[src/rtl/divsu_iter.sv]
// Iterative signed/unsigned divider: one non-restoring step per cycle on operand
// magnitudes, followed by a fix-up cycle for the remainder, the signs and divide-by-zero.
module divsu_iter #(
    parameter int WIDTH = 32
) (
    input  logic             clock,
    input  logic             reset,
    input  logic [WIDTH-1:0] dividend,
    input  logic [WIDTH-1:0] divisor,
    input  logic             is_signed,
    input  logic             start,
    output logic [WIDTH-1:0] q,
    output logic [WIDTH-1:0] r,
    output logic             busy,
    output logic             done,
    output logic             div_zero
);

    localparam int CW = (WIDTH > 1) ? $clog2(WIDTH) : 1;
    localparam logic [CW-1:0] LAST = CW'(WIDTH - 1);

    typedef enum logic [1:0] {S_IDLE, S_CALC, S_FIX} state_t;

    state_t           r_state, w_next;
    logic [CW-1:0]    r_cnt;
    logic [WIDTH:0]   r_pr;      // signed partial remainder
    logic [WIDTH-1:0] r_quo;     // dividend bits shift out, quotient bits shift in
    logic [WIDTH-1:0] r_dvs;
    logic [WIDTH-1:0] r_orig;
    logic             r_neg_q, r_neg_r, r_dz;
    logic [WIDTH-1:0] r_q, r_r;
    logic             r_done, r_div_zero;

    logic             w_sd, w_sv;
    logic [WIDTH-1:0] w_mag_dd, w_mag_dv;
    logic [WIDTH:0]   w_pr_sh, w_pr_nx, w_rem_fix;
    logic             w_qbit;
    logic [WIDTH-1:0] w_rem, w_q_fin, w_r_fin;

    // Unsigned negation keeps MIN as 2^(WIDTH-1), so MIN / -1 needs no special case.
    assign w_sd     = is_signed & dividend[WIDTH-1];
    assign w_sv     = is_signed & divisor[WIDTH-1];
    assign w_mag_dd = w_sd ? (~dividend + 1'b1) : dividend;
    assign w_mag_dv = w_sv ? (~divisor + 1'b1) : divisor;

    assign w_pr_sh  = {r_pr[WIDTH-1:0], r_quo[WIDTH-1]};
    assign w_pr_nx  = r_pr[WIDTH] ? (w_pr_sh + {1'b0, r_dvs}) : (w_pr_sh - {1'b0, r_dvs});
    assign w_qbit   = ~w_pr_nx[WIDTH];

    assign w_rem_fix = r_pr[WIDTH] ? (r_pr + {1'b0, r_dvs}) : r_pr;
    assign w_rem     = w_rem_fix[WIDTH-1:0];
    assign w_q_fin   = r_dz ? {WIDTH{1'b1}} : (r_neg_q ? (~r_quo + 1'b1) : r_quo);
    assign w_r_fin   = r_dz ? r_orig : (r_neg_r ? (~w_rem + 1'b1) : w_rem);

    always_ff @(posedge clock or negedge reset) begin
        if (!reset) r_state <= S_IDLE;
        else        r_state <= w_next;
    end

    always_comb begin
        w_next = r_state;
        case (r_state)
            S_IDLE:  if (start) w_next = S_CALC;
            S_CALC:  if (r_cnt == LAST) w_next = S_FIX;
            S_FIX:   w_next = S_IDLE;
            default: w_next = S_IDLE;
        endcase
    end

    always_ff @(posedge clock or negedge reset) begin
        if (!reset) begin
            r_cnt      <= '0;
            r_pr       <= '0;
            r_quo      <= '0;
            r_dvs      <= '0;
            r_orig     <= '0;
            r_neg_q    <= 1'b0;
            r_neg_r    <= 1'b0;
            r_dz       <= 1'b0;
            r_q        <= '0;
            r_r        <= '0;
            r_done     <= 1'b0;
            r_div_zero <= 1'b0;
        end else begin
            case (r_state)
                S_IDLE: begin
                    r_done <= 1'b0;
                    if (start) begin
                        r_quo      <= w_mag_dd;
                        r_dvs      <= w_mag_dv;
                        r_orig     <= dividend;
                        r_neg_q    <= w_sd ^ w_sv;
                        r_neg_r    <= w_sd;
                        r_dz       <= (divisor == '0);
                        r_pr       <= '0;
                        r_cnt      <= '0;
                        r_div_zero <= 1'b0;
                    end
                end
                S_CALC: begin
                    r_pr  <= w_pr_nx;
                    r_quo <= {r_quo[WIDTH-2:0], w_qbit};
                    r_cnt <= r_cnt + 1'b1;
                end
                S_FIX: begin
                    r_q        <= w_q_fin;
                    r_r        <= w_r_fin;
                    r_div_zero <= r_dz;
                    r_done     <= 1'b1;
                    r_cnt      <= '0;
                end
                default: r_done <= 1'b0;
            endcase
        end
    end

    assign q        = r_q;
    assign r        = r_r;
    assign busy     = (r_state != S_IDLE);
    assign done     = r_done;
    assign div_zero = r_div_zero;

endmodule

[config.mk]
export PLATFORM = ihp-sg13g2
export DESIGN_NAME = divsu_iter
export DESIGN_NICKNAME = d
export VERILOG_FILES = /design/src/rtl/divsu_iter.sv
export SDC_FILE = /design/constraint.sdc
export NUM_CORES = 1
export LEC_CHECK = 0
export BUFFER_PORTS_ARGS = -buffer_cell sg13g2_buf_2
export CORE_ASPECT_RATIO = 1.75
export CORE_UTILIZATION = 40
export CTS_BUF_LIST = sg13g2_buf_4
export CTS_CLUSTER_SIZE = 7
export DETAILED_ROUTE_END_ITERATION = 8
export PLACE_DENSITY = 0.56
export SKIP_CTS_REPAIR_TIMING = 1
export SYNTH_ARGS = -nofsm -noshare
export SYNTH_HDL_FRONTEND = slang
export SYNTH_SLANG_ARGS = --single-unit
[constraint.sdc]
create_clock -name clock -period 7.9 [get_ports clock]
set_clock_uncertainty 0.05 [all_clocks]
set_input_delay 1.58 -clock clock [delete_from_list [all_inputs] [get_ports clock]]
set_output_delay 1.58 -clock clock [all_outputs]
set_load 0.05 [all_outputs]
# --- After elaboration in Yosys (flattened, before gate mapping) ---
# Index checks and enable logic that the tools add are counted.
totals:
  reg_bits: 205
op_classes:
  addsub: 8
  n_eq_ne: 5
  mux: 20
  bitwise_logic: 8
  n_reduce_logical: 11
ops:
  columns: ["cell", "count"]
  rows:
  - ["$mux W32", 8]
  - ["$add A32 B1 Y32 const B", 4]
  - ["$not A32 Y32", 4]
  - ["$mux W33", 2]
  - ["$pmux W33 S2", 1]
  - ["$pmux W32 S2", 1]
  - ["$add A33 B32 Y33", 1]
  - ["$sub A33 B32 Y33", 1]
  - ["$add A32 B32 Y32", 1]
  - ["$logic_not A32 Y1", 1]
  - ["$pmux W5 S3", 1]
  - ["$reduce_and A2 Y1", 5]
  - ["$reduce_bool A2 Y1", 3]
  - ["$add A5 B1 Y5 const B", 1]
  - ["$eq A5 B5 Y1 const B", 1]
  - ["$mux W5", 1]
  - ["$mux W2", 2]
  - ["$ne A2 B2 Y1 const B", 2]
  - ["$pmux W1 S2", 2]
  - ["$pmux W2 S2", 1]
  - ["$reduce_bool A3 Y1", 1]
  - ["$and A1 B1 Y1", 2]
  - ["$eq A2 B1 Y1 const B", 1]
  - ["$eq A2 B2 Y1 const B", 1]
  - ["other kinds (4)", 4]

# --- Logic depth before layout (Yosys ltp) ---
# Gate-level depths: netlist (run 1).
depth:
  depth_word: 6
  mapped_depth: 27

# --- Worst setup path before layout (run 1) ---
# No wires, ideal clock.
synth_timing:
  kind: "input to register"
  start: "input divisor[0]"
  end: "register r_dz"
  setup_ns: 0.118
  arrival_time_ns: 4.052
  required_time_ns: 7.732
  setup_slack_ns: 3.680
  stages: 23
  n_path_buf: 4
  cell_sequence: "buf_1 > or4_1 > buf_1 > nor4_2 > nand4_1 > nand2b_1 > or2_1 > buf_1 > or3_1 > buf_1 > nor3_2 > nand2b_1 > nor3_1 > nand2b_1 > nor3_2 > nand2b_1 > nor3_2 > nand2b_1 > nor3_2 > nand2b_1 > nor3_1 > nor2b_1 > mux2_1"
synth_rtl:
  columns: ["element", "line_no", "source"]
  rows:
  - ["from (decl)", "9", "input logic [WIDTH-1:0] divisor,"]
  - ["to (signal assigned)", "94", "r_dz <= (divisor == '0);"]
  - ["to (decl)", "30", "logic r_neg_q, r_neg_r, r_dz;"]

# --- Worst setup path after layout (run 1) ---
layout_timing:
  start: "input dividend[0]"
  end: "register r_quo[30]"
layout_between:
  elab_chain_len: 5
layout_lines:
  columns: ["element", "line_no", "source"]
  rows:
  - ["from (decl)", "8", "input logic [WIDTH-1:0] dividend,"]
  - ["$not A32 Y32", "43", "assign w_mag_dd = w_sd ? (~dividend + 1'b1) : dividend;"]
  - ["$add A32 B1 Y32", "43", null]
  - ["$mux W32", "43", null]
  - ["$mux W32", "88", "if (start) begin"]
  - ["$pmux W32 S2", "85", "case (r_state)"]
  - ["to (signal assigned)", "89", "r_quo <= w_mag_dd;"]
  - ["to (signal assigned)", "102", "r_quo <= {r_quo[WIDTH-2:0], w_qbit};"]
  - ["to (decl)", "27", "logic [WIDTH-1:0] r_quo;"]
# Every way passes these cells. The select of a mux whose other input is x is not followed.
# A chain may end at the register's enable or synchronous reset.

==> impl_metrics.env, run 1 <==
export IMPL_utilization_pct=41.3
export IMPL_period_share_pct=55.4
export IMPL_fp_dieW_um=246
export IMPL_pin_count=135
export IMPL_hp_class="flip-flop to flip-flop"
export IMPL_cp_arrival_ns=4.60
export IMPL_syn_instance_count=2324
export IMPL_die_area_mm2=0.0994
export IMPL_critPathMaxStageDelay_ns=0.25
export IMPL_ctsHtreeMaxLevel=3
export IMPL_clock_sinks=205
export IMPL_fin_total_pwr_mw=6.46
export IMPL_whs_ns=0.233
export IMPL_synth_most_common_cell="o21ai_1"
export IMPL_slew_viol_final=0
export IMPL_drt_wl_total_um=69900
export IMPL_root_buffer="buf_4"
export IMPL_initial_core_util_pct=40.4
export IMPL_die_height_um=404
export IMPL_critical_path_class="primary input to flip-flop"
export IMPL_critPathMostFrequentCell="nand2b_1"
export IMPL_drt_iter0_markers=1036
export IMPL_cap_violations=0
export IMPL_power_density_mw_per_mm2=203
export IMPL_numPortBuffers=134
export IMPL_cts_clk_slew_worst_paths_ns=0.05
export IMPL_grt_pass1_vias=15454
export IMPL_grt_overflow=0
export IMPL_grt_pass1_wl_um=107000
export IMPL_synth_avg_cell_area_um2=13.4
export IMPL_nets=2498
export IMPL_place_ws_ns=3.21
export IMPL_crit_fanout=6
export IMPL_area_growth_pct=2.07
export IMPL_slew_headroom_pct=76.9
export IMPL_place_congestion=0.521
export IMPL_dp_cells=2384
export IMPL_crit_chain="buf_2 > nor4_1 > nand2b_1 > nor4_1 > nand2b_1 > or3_1 > nor4_2 > and3_1 > nand2b_2 > or4_1 > nor3_1 > nor2b_1 > nor2b_1 > nand2b_1 > nor3_1 > nand2b_1 > nor2_1 > nor2_1 > xnor2_1 > a21oi_1"
export IMPL_max_freq_mhz=229
export IMPL_viasPerCell=6.54
export IMPL_coreArea_mm2=0.0771
export IMPL_irDropWorstVdd_uv=2680
export IMPL_clk_path_buf_depth=3
export IMPL_syn_nets=2392
export IMPL_endpoint_kind="flip-flop"
export IMPL_min_period_ns=4.37
export IMPL_setup_viol=0
export IMPL_hold_violations=0
export IMPL_drv_fanout=0
export IMPL_grt_usage_pct=9.07
export IMPL_diodes=0
export IMPL_netlist_top_cells_area="dfrbpq_1 (32%), o21ai_1 (8.7%), xnor2_1 (8.0%)"
export IMPL_synth_flop_cell="dfrbpq_1"
export IMPL_grt_max_degree=9
export IMPL_antenna_found_initial=0
export IMPL_ant_nets=0
export IMPL_synth_cell_types=42
export IMPL_drc=0
export IMPL_crit_slowest_cell="nor4_1"
export IMPL_dp_hpwl_um=56600
export IMPL_dr_pass1_iters=5
export IMPL_synth_top_cell_by_area="dfrbpq_1"
export IMPL_start_kind="primary input"
export IMPL_clk_latency_ns=0.43
export IMPL_cts_inserted_buffers=44
export IMPL_worst_slack_ns=3.53
export IMPL_synth_area_mm2=0.0312
export IMPL_required_ns=8.13
export IMPL_stdcell_area_mm2=0.0318
export IMPL_status="finished, final reports clean"
export IMPL_routedWlPerCell_um=28.4
export IMPL_cts_tree="built"
export IMPL_n_fill_cell=5014
export IMPL_layout_cells_non_filler=2456
export IMPL_p_leak_nw=2940
export IMPL_seq_area_frac_synth_pct=32.2
export IMPL_rows=97
export IMPL_vias=16070
export IMPL_post_dp_cell_area_mm2=0.0309
export IMPL_drive_gt1_share_pct=9.20
export IMPL_tightest_slew_ns=0.580
export IMPL_ys_ff_latch=205
export IMPL_post_synth_most_frequent_cells="o21ai_1 (300), nand2_1 (273), buf_1 (216), dfrbpq_1 (205), xnor2_1 (172)"
export IMPL_rsz0062_at_grt="no"
export IMPL_synth_top_area_share_pct=32.2
export IMPL_setup_tns_ns=0
export IMPL_yosys_warnings=1
export IMPL_nWellTaps=0
routing by layer:
layer / wire (um) / vias to the layer above / global-route usage [%]
Metal5: 2 / - / 0
Metal4: 3440 / 2 / 0.428
Metal1: - / 8169 / -
Metal2: 38000 / 7441 / 24.2
Metal3: 28400 / 458 / 12.9
critical path, delay by kind of cell:
family / cells / cell delay [ns]
compound gates: 1 / 0.07
xor+xnor: 1 / 0.10
buf+inv: 1 / 0.09
simple gates: 17 / 2.76
power breakdown:
part / total, mW / internal [mW] / switching, mW
registers: 2.21 / 1.93 / 0.281
clock network: 0.537 / 0.242 / 0.292
logic: 3.71 / 1.55 / 2.16
total: 6.46 / 3.72 / 2.73
placed cells by master, fill, tap and decap left out, drive strengths merged:
| cell | netlist | final |
|---|---|---|
| buf | 288 | 397 |
| o21ai | 300 | 300 |
| nand2 | 274 | 274 |
| dfrbpq | 205 | 205 |
| nor2 | 173 | 173 |
| xnor2 | 172 | 172 |
| a21oi | 142 | 142 |
| inv | 112 | 135 |
| xor2 | 88 | 88 |
| nor3 | 78 | 78 |
| a22oi | 73 | 73 |
| nand2b | 63 | 63 |
| nand3 | 53 | 53 |
| mux2 | 41 | 41 |
| nor2b | 39 | 39 |
| and2 | 35 | 35 |
| a21o | 30 | 30 |
| nor4 | 29 | 29 |
| a221oi | 28 | 28 |
| nand4 | 25 | 25 |
| or2 | 22 | 22 |
| or3 | 17 | 17 |
| and3 | 13 | 13 |
| nand3b | 10 | 10 |
| or4 | 8 | 8 |
| and4 | 4 | 4 |
| mux4 | 2 | 2 |
cell families (layout without fill, tap and decap cells):
group	Yosys count	in the layout	share of synthesized area, %
buffers and inverters	400	532	11.6
AND/OR/NAND/NOR	843	843	23.5
multiplexers	43	43	2.63
XOR/XNOR	260	260	12.1
flip-flops	205	205	32.2
AO/OA/AOI/OAI	573	573	17.9
area by class of cell:
| type | count | area, um^2 | area share (%) |
|---|---|---|---|
| inverter | 112 | 621 | 1.95 |
| timing repair buffer | 348 | 2770 | 8.71 |
| multi-input combinational | 1719 | 17500 | 55.0 |
| clock inverter | 23 | 161 | 0.508 |
| sequential | 205 | 10000 | 31.6 |
| clock buffer | 49 | 711 | 2.24 |
path summary, 6_finish.rpt:
path,endpoint,start,slack (ns),cells past startpoint
min,r[0]$_DFFE_PN0P_,r[0]$_DFFE_PN0P_,0.23,2
min in group asynchronous,q[24]$_DFFE_PN0P_,reset,1.37,1
max reg2reg,r[30]$_DFFE_PN0P_,r_pr[0]$_DFFE_PN0P_,3.59,20
max,r_quo[30]$_DFFE_PN0P_,dividend[0],3.53,20
max in group asynchronous,r_quo[6]$_DFFE_PN0P_,reset,5.22,6
min reg2reg,r[0]$_DFFE_PN0P_,r[0]$_DFFE_PN0P_,0.23,2
flip-flops by register name (all words and copies together), names as in the netlist:
register and cells:
r_pr 33, q 32, r 32, r_dvs 32, r_orig 32, r_quo 32, r_cnt 5, r_state 2
div_zero 1, done 1, r_dz 1, r_neg_q 1, r_neg_r 1
Note: power is estimated with default switching activity, not from simulation.
==> run 2, diff against run 1 <==
PLACE_DENSITY = 0.58   (was 0.56)
clock period = 3.7 ns   (was 7.9 ns; I/O delays follow)
==> run 2 against run 1 <==
Critical path depth grew 1. Combinational power rose by 130%. Register-to-register slack lost 3.3 ns. Core utilization rose by 1.3 points. Final cell count up 4.4%. Clock power increased by 100%. First-iteration DRC count grew 7.8%. Power increased by 120%. Critical endpoint is now r_quo[0]$_DFFE_PN0P_.
==> impl_metrics.env, run 2 (synthesized netlist as in run 1, its figures left out) <==
export IMPL_final_common_cell="o21ai_1"
export IMPL_irDropWorstVdd_uv=13400
export IMPL_cap_violations=0
export IMPL_viasPerCell=6.46
export IMPL_internal_power_mw=8.30
export IMPL_p_leak_nw=2880
export IMPL_pwr_share_seq_pct=33.1
export IMPL_utilization_pct=42.5
export IMPL_crit_fanout=8
export IMPL_cp_arrival_ns=3.66
export IMPL_clk_latency_ns=0.43
export IMPL_grt_max_degree=9
export IMPL_drc=0
export IMPL_diodes=0
export IMPL_rows=97
export IMPL_period_share_pct=92.8
export IMPL_layout_common_cells="o21ai_1 (300), buf_1 (299), nand2_1 (273), dfrbpq_1 (202), xnor2_1 (172)"
export IMPL_area_growth_pct=5.18
export IMPL_grt_overflow=0
export IMPL_fp_dieW_um=246
export IMPL_n_fill_cell=4989
export IMPL_dr_pass1_iters=5
export IMPL_min_period_ns=3.43
export IMPL_setup_viol=0
export IMPL_stdcell_area_mm2=0.0328
export IMPL_endpoint_kind="flip-flop"
export IMPL_slew_headroom_pct=80.6
export IMPL_cts_inserted_buffers=43
export IMPL_start_kind="flip-flop"
export IMPL_max_freq_mhz=291
export IMPL_power_density_mw_per_mm2=440
export IMPL_largest_register_ffs=33
export IMPL_grt_usage_pct=9.32
export IMPL_root_buffer="buf_4"
export IMPL_place_congestion=0.518
export IMPL_p_clk_share_pct=7.6
export IMPL_cts_tree="built"
export IMPL_drt_iter0_markers=1117
export IMPL_antenna_found_initial=0
export IMPL_coreArea_mm2=0.0771
export IMPL_nWellTaps=0
export IMPL_grt_pass1_wl_um=109000
export IMPL_ant_nets=0
export IMPL_drt_wl_total_um=71900
export IMPL_clk_path_buf_depth=3
export IMPL_tightest_slew_ns=0.487
export IMPL_numPortBuffers=134
export IMPL_drive_gt1_share_pct=10.3
export IMPL_die_area_mm2=0.0994
export IMPL_post_dp_cell_area_mm2=0.0317
export IMPL_slew_viol_final=0
export IMPL_status="finished, final reports clean"
export IMPL_dp_hpwl_um=58300
export IMPL_switching_power_mw=6.10
export IMPL_top_register="r_pr"
export IMPL_r2r_setup_slack_ns=0.27
export IMPL_drv_fanout=0
export IMPL_required_ns=3.93
export IMPL_die_height_um=404
export IMPL_critical_path_class="flip-flop to flip-flop"
export IMPL_routedWlPerCell_um=28.1
export IMPL_hp_class="flip-flop to flip-flop"
export IMPL_ctsHtreeMaxLevel=3
export IMPL_initial_core_util_pct=40.4
export IMPL_clock_sinks=205
export IMPL_hold_violations=0
export IMPL_vias=16565
export IMPL_grt_pass1_vias=15915
export IMPL_pin_count=135
export IMPL_nets=2610
export IMPL_switching_share_pct=42.3
export IMPL_combPwrFrac_pct=59.3
export IMPL_cts_clk_slew_worst_paths_ns=0.05
==> run 2: critical path: stages, from the launching register on <==
cell and delay [ns]:
dfrbpq_1 0.21, buf_2 0.13, or3_2 0.20, nor4_1 0.23, or3_1 0.15, nand3_1 0.12
a221oi_1 0.19, o21ai_1 0.09, a21o_2 0.17, a221oi_1 0.25, a221oi_1 0.12, buf_2 0.12
or4_1 0.23, nand4_1 0.07, a22oi_1 0.14, o21ai_1 0.14, o21ai_1 0.10, o21ai_1 0.14
a21o_1 0.14, xnor2_1 0.14, nor2_2 0.08, o21ai_1 0.09
==> run 2: path summary, 6_finish.rpt <==
kind	cells past startpoint	to	start
max	21	r_quo[0]$_DFFE_PN0P_	r_dvs[2]$_DFFE_PN0P_
min	2	r[16]$_DFFE_PN0P_	r[16]$_DFFE_PN0P_
max reg2reg	21	r_quo[0]$_DFFE_PN0P_	r_dvs[2]$_DFFE_PN0P_
min reg2reg	2	r[16]$_DFFE_PN0P_	r[16]$_DFFE_PN0P_
max in group asynchronous	5	r_pr[10]$_DFFE_PN0P_	reset
min in group asynchronous	1	r[24]$_DFFE_PN0P_	reset
==> run 2: power groups by stage <==
stage,registers (mW),clock network (mW),logic (mW)
after floorplan,4.35,0,7.03
after global placement,4.78,0,8.20
after detailed placement,4.80,0,8.33
after CTS,4.76,1.10,8.37
after global routing,4.85,1.20,9.53
final,4.77,1.09,8.55
==> run 2: layout make-up <==
cell class | count | area [um^2] | area share [%]
multi-input cells | 1719 | 17600 | 53.7
clock buffers | 49 | 711 | 2.17
inverters | 112 | 622 | 1.90
clock inverters | 17 | 107 | 0.327
repair buffers | 461 | 3670 | 11.2
flip-flops and latches | 205 | 10000 | 30.7
==> run 2: metal layers <==
| layer | routed length [um] | up-vias | GRT usage [%] |
|---|---|---|---|
| Metal5 | 4 | - | 0 |
| Metal4 | 3760 | 2 | 0.433 |
| Metal3 | 29200 | 536 | 13.2 |
| Metal2 | 38900 | 7645 | 24.9 |
| Metal1 | - | 8382 | - |
==> run 2: per-stage QoR <==
stage	std cells	hold WS, ns	setup WS, ns	power, mW	TNS [ns]
2_1_floorplan	2324	0.213	0.320	11.4	0
3_3_place_gp	2481	0.222	-0.0741	13.0	-0.0819
3_5_place_dp	2481	0.226	-0.0138	13.1	-0.0351
4_1_cts	2547	0.239	-0.0368	14.2	-0.0728
5_1_grt	2563	0.251	-0.0341	15.6	-0.0658
6_report	2563	0.236	0.268	14.4	0
==> run 3, diff against run 2 <==
ABC_AREA = 1   (was not set)
CORE_ASPECT_RATIO = 1.4   (was 1.75)
PLACE_DENSITY = 0.59   (was 0.58)
==> run 3 against run 2 <==
Power is 14% lower. Final cell count fell by 9.7%. Hold slack improved by 0.014 ns. Register-to-register slack worse by 0.12 ns. Routed wire length down 24%. Sequential share of layout area up 4.6 points. Flip-flop and latch count stayed put. Clock power hardly changed. Critical path type unchanged. Critical endpoint unchanged. Largest cell class unchanged. Highest routed layer unchanged.
==> impl_metrics.env, run 3 <==
export IMPL_hp_class="flip-flop to flip-flop"
export IMPL_required_ns=3.93
export IMPL_post_synth_most_frequent_cells="nand2_1 (334), nor2_1 (258), inv_1 (256), o21ai_1 (211), dfrbpq_1 (205)"
export IMPL_clock_sinks=205
export IMPL_dp_cells=2208
export IMPL_synth_most_common_cell="nand2_1"
export IMPL_ys_ff_latch=205
export IMPL_endpoint_kind="flip-flop"
export IMPL_drc=0
export IMPL_grt_overflow=0
export IMPL_vias=13359
export IMPL_dr_pass1_iters=5
export IMPL_stdcell_area_mm2=0.0285
export IMPL_cap_violations=0
export IMPL_ctsHtreeMaxLevel=3
export IMPL_drv_fanout=0
export IMPL_grt_pass1_vias=13107
export IMPL_min_period_ns=3.55
export IMPL_grt_usage_pct=8.50
export IMPL_synth_top_area_share_pct=39.0
export IMPL_largest_register_ffs=33
export IMPL_rsz0062_at_grt="yes"
export IMPL_dp_hpwl_um=44100
export IMPL_clk_path_buf_depth=3
export IMPL_place_congestion=0.473
export IMPL_post_dp_cell_area_mm2=0.0272
export IMPL_critPathMostFrequentCell="nor2_2"
export IMPL_pin_count=135
export IMPL_diodes=0
export IMPL_syn_nets=2091
export IMPL_netlist_top_cells_area="dfrbpq_1 (39%), nand2_1 (9.4%), o21ai_1 (7.4%)"
export IMPL_routedWlPerCell_um=23.6
export IMPL_synth_cell_types=36
export IMPL_crit_slowest_cell="dfrbpq_2"
export IMPL_cp_arrival_ns=3.78
export IMPL_critPathMaxStageDelay_ns=0.22
export IMPL_ant_nets=0
export IMPL_coreArea_mm2=0.0639
export IMPL_start_kind="flip-flop"
export IMPL_cp_top_family="simple AND/OR/NAND/NOR gates"
export IMPL_nWellTaps=0
export IMPL_die_area_mm2=0.0837
export IMPL_period_share_pct=96.0
export IMPL_nets=2360
export IMPL_cts_clk_slew_worst_paths_ns=0.06
export IMPL_numPortBuffers=134
export IMPL_drt_iter0_markers=658
export IMPL_syn_instance_count=2023
export IMPL_fp_dieW_um=250
export IMPL_hold_violations=0
export IMPL_tightest_slew_ns=0.534
export IMPL_yosys_warnings=1
export IMPL_p_leak_nw=2310
export IMPL_synth_top_cell_by_area="dfrbpq_1"
export IMPL_power_density_mw_per_mm2=436
export IMPL_root_buffer="buf_4"
export IMPL_grt_max_degree=9
export IMPL_crit_fanout=3
export IMPL_synth_avg_cell_area_um2=12.7
export IMPL_initial_core_util_pct=40.3
export IMPL_top_register="r_pr"
export IMPL_cts_tree="built"
export IMPL_slew_viol_final=0
export IMPL_drive_gt1_share_pct=13.4
export IMPL_status="finished, final reports clean"
export IMPL_rows=79
export IMPL_viasPerCell=5.77
export IMPL_drt_wl_total_um=54500
export IMPL_max_freq_mhz=281
export IMPL_clk_latency_ns=0.40
export IMPL_cp_num_buf_inv=3
export IMPL_cts_inserted_buffers=45
export IMPL_grt_pass1_wl_um=84700
export IMPL_setup_viol=0
export IMPL_antenna_found_initial=0
export IMPL_layout_common_cells="nand2_1 (327), inv_1 (266), nor2_1 (251), o21ai_1 (211), dfrbpq_1 (202)"
export IMPL_synth_area_mm2=0.0258
export IMPL_area_growth_pct=10.5
export IMPL_whs_ns=0.250
export IMPL_critical_path_class="flip-flop to flip-flop"
export IMPL_final_common_cell="nand2_1"
export IMPL_die_height_um=335
export IMPL_irDropWorstVdd_uv=8090
export IMPL_layout_cells_non_filler=2314
export IMPL_slew_headroom_pct=78.7
export IMPL_seq_area_frac_synth_pct=39.0
export IMPL_synth_flop_cell="dfrbpq_1"
[run 3: cell type report]
| cell class | count | area [um^2] |
|---|---|---|
| Fill cell | 4109 | 35500 |
| Multi-Input combinational cell | 1437 | 13400 |
| Sequential cell | 205 | 10000 |
| Timing Repair Buffer | 335 | 2700 |
| Inverter | 268 | 1510 |
| Clock buffer | 49 | 711 |
| Clock inverter | 20 | 140 |
[run 3: final timing paths]
kind	start	to	cells past startpoint	slack, ns
setup / recovery	r_dvs[1]$_DFFE_PN0P_	r_quo[0]$_DFFE_PN0P_	31	0.15
hold / removal	q[21]$_DFFE_PN0P_	q[21]$_DFFE_PN0P_	2	0.25
setup reg to reg	r_dvs[1]$_DFFE_PN0P_	r_quo[0]$_DFFE_PN0P_	31	0.15
hold reg to reg	q[21]$_DFFE_PN0P_	q[21]$_DFFE_PN0P_	2	0.25
max in group asynchronous	reset	r_pr[11]$_DFFE_PN0P_	5	2.03
min in group asynchronous	reset	q[29]$_DFFE_PN0P_	1	0.59
[run 3: logic make-up after synthesis]
family,after synthesis,synth area share [%]
flip-flops,205,39.0
AO/OA/AOI/OAI,439,16.1
AND/OR/NAND/NOR,845,26.7
buffers and inverters,381,9.48
multiplexers,13,0.915
XOR/XNOR,140,7.89
[run 3: worst reg2reg max path, delay by kind of cell, from the launching register on]
family / cells / stage delay, ns
AOI/OAI and AO/OA: 2 / 0.23
DFF: 1 / 0.22
xor gates and xnor gates: 1 / 0.12
buffers and inverters: 3 / 0.23
and+or+nand+nor: 25 / 2.56
[run 3: through the flow]
step	total power, mW	worst slack, ns	setup TNS, ns	util [%]
global placement	11.1	-0.00930	-0.00930	42.6
CTS	12.3	0.132	0	43.9
global route	13.3	-0.199	-0.735	44.5
finish	12.4	0.147	0	44.5
floorplan	9.73	0.495	0	-
detailed placement	11.2	-0.0257	-0.0294	42.6
[run 3: power breakdown]
group | internal [mW] | total (mW) | switching, mW
registers | 4.42 | 4.96 | 0.531
logic | 2.36 | 6.35 | 3.99
clock network | 0.512 | 1.10 | 0.581
total | 7.29 | 12.4 | 5.11
[run 3: layer usage]
metal | vias up | track usage [%] | wire, um
Metal5 | - | 0 | 4
Metal4 | 2 | 0.144 | 1740
Metal3 | 246 | 12.5 | 22200
Metal1 | 7164 | - | -
Metal2 | 5947 | 22.3 | 30600
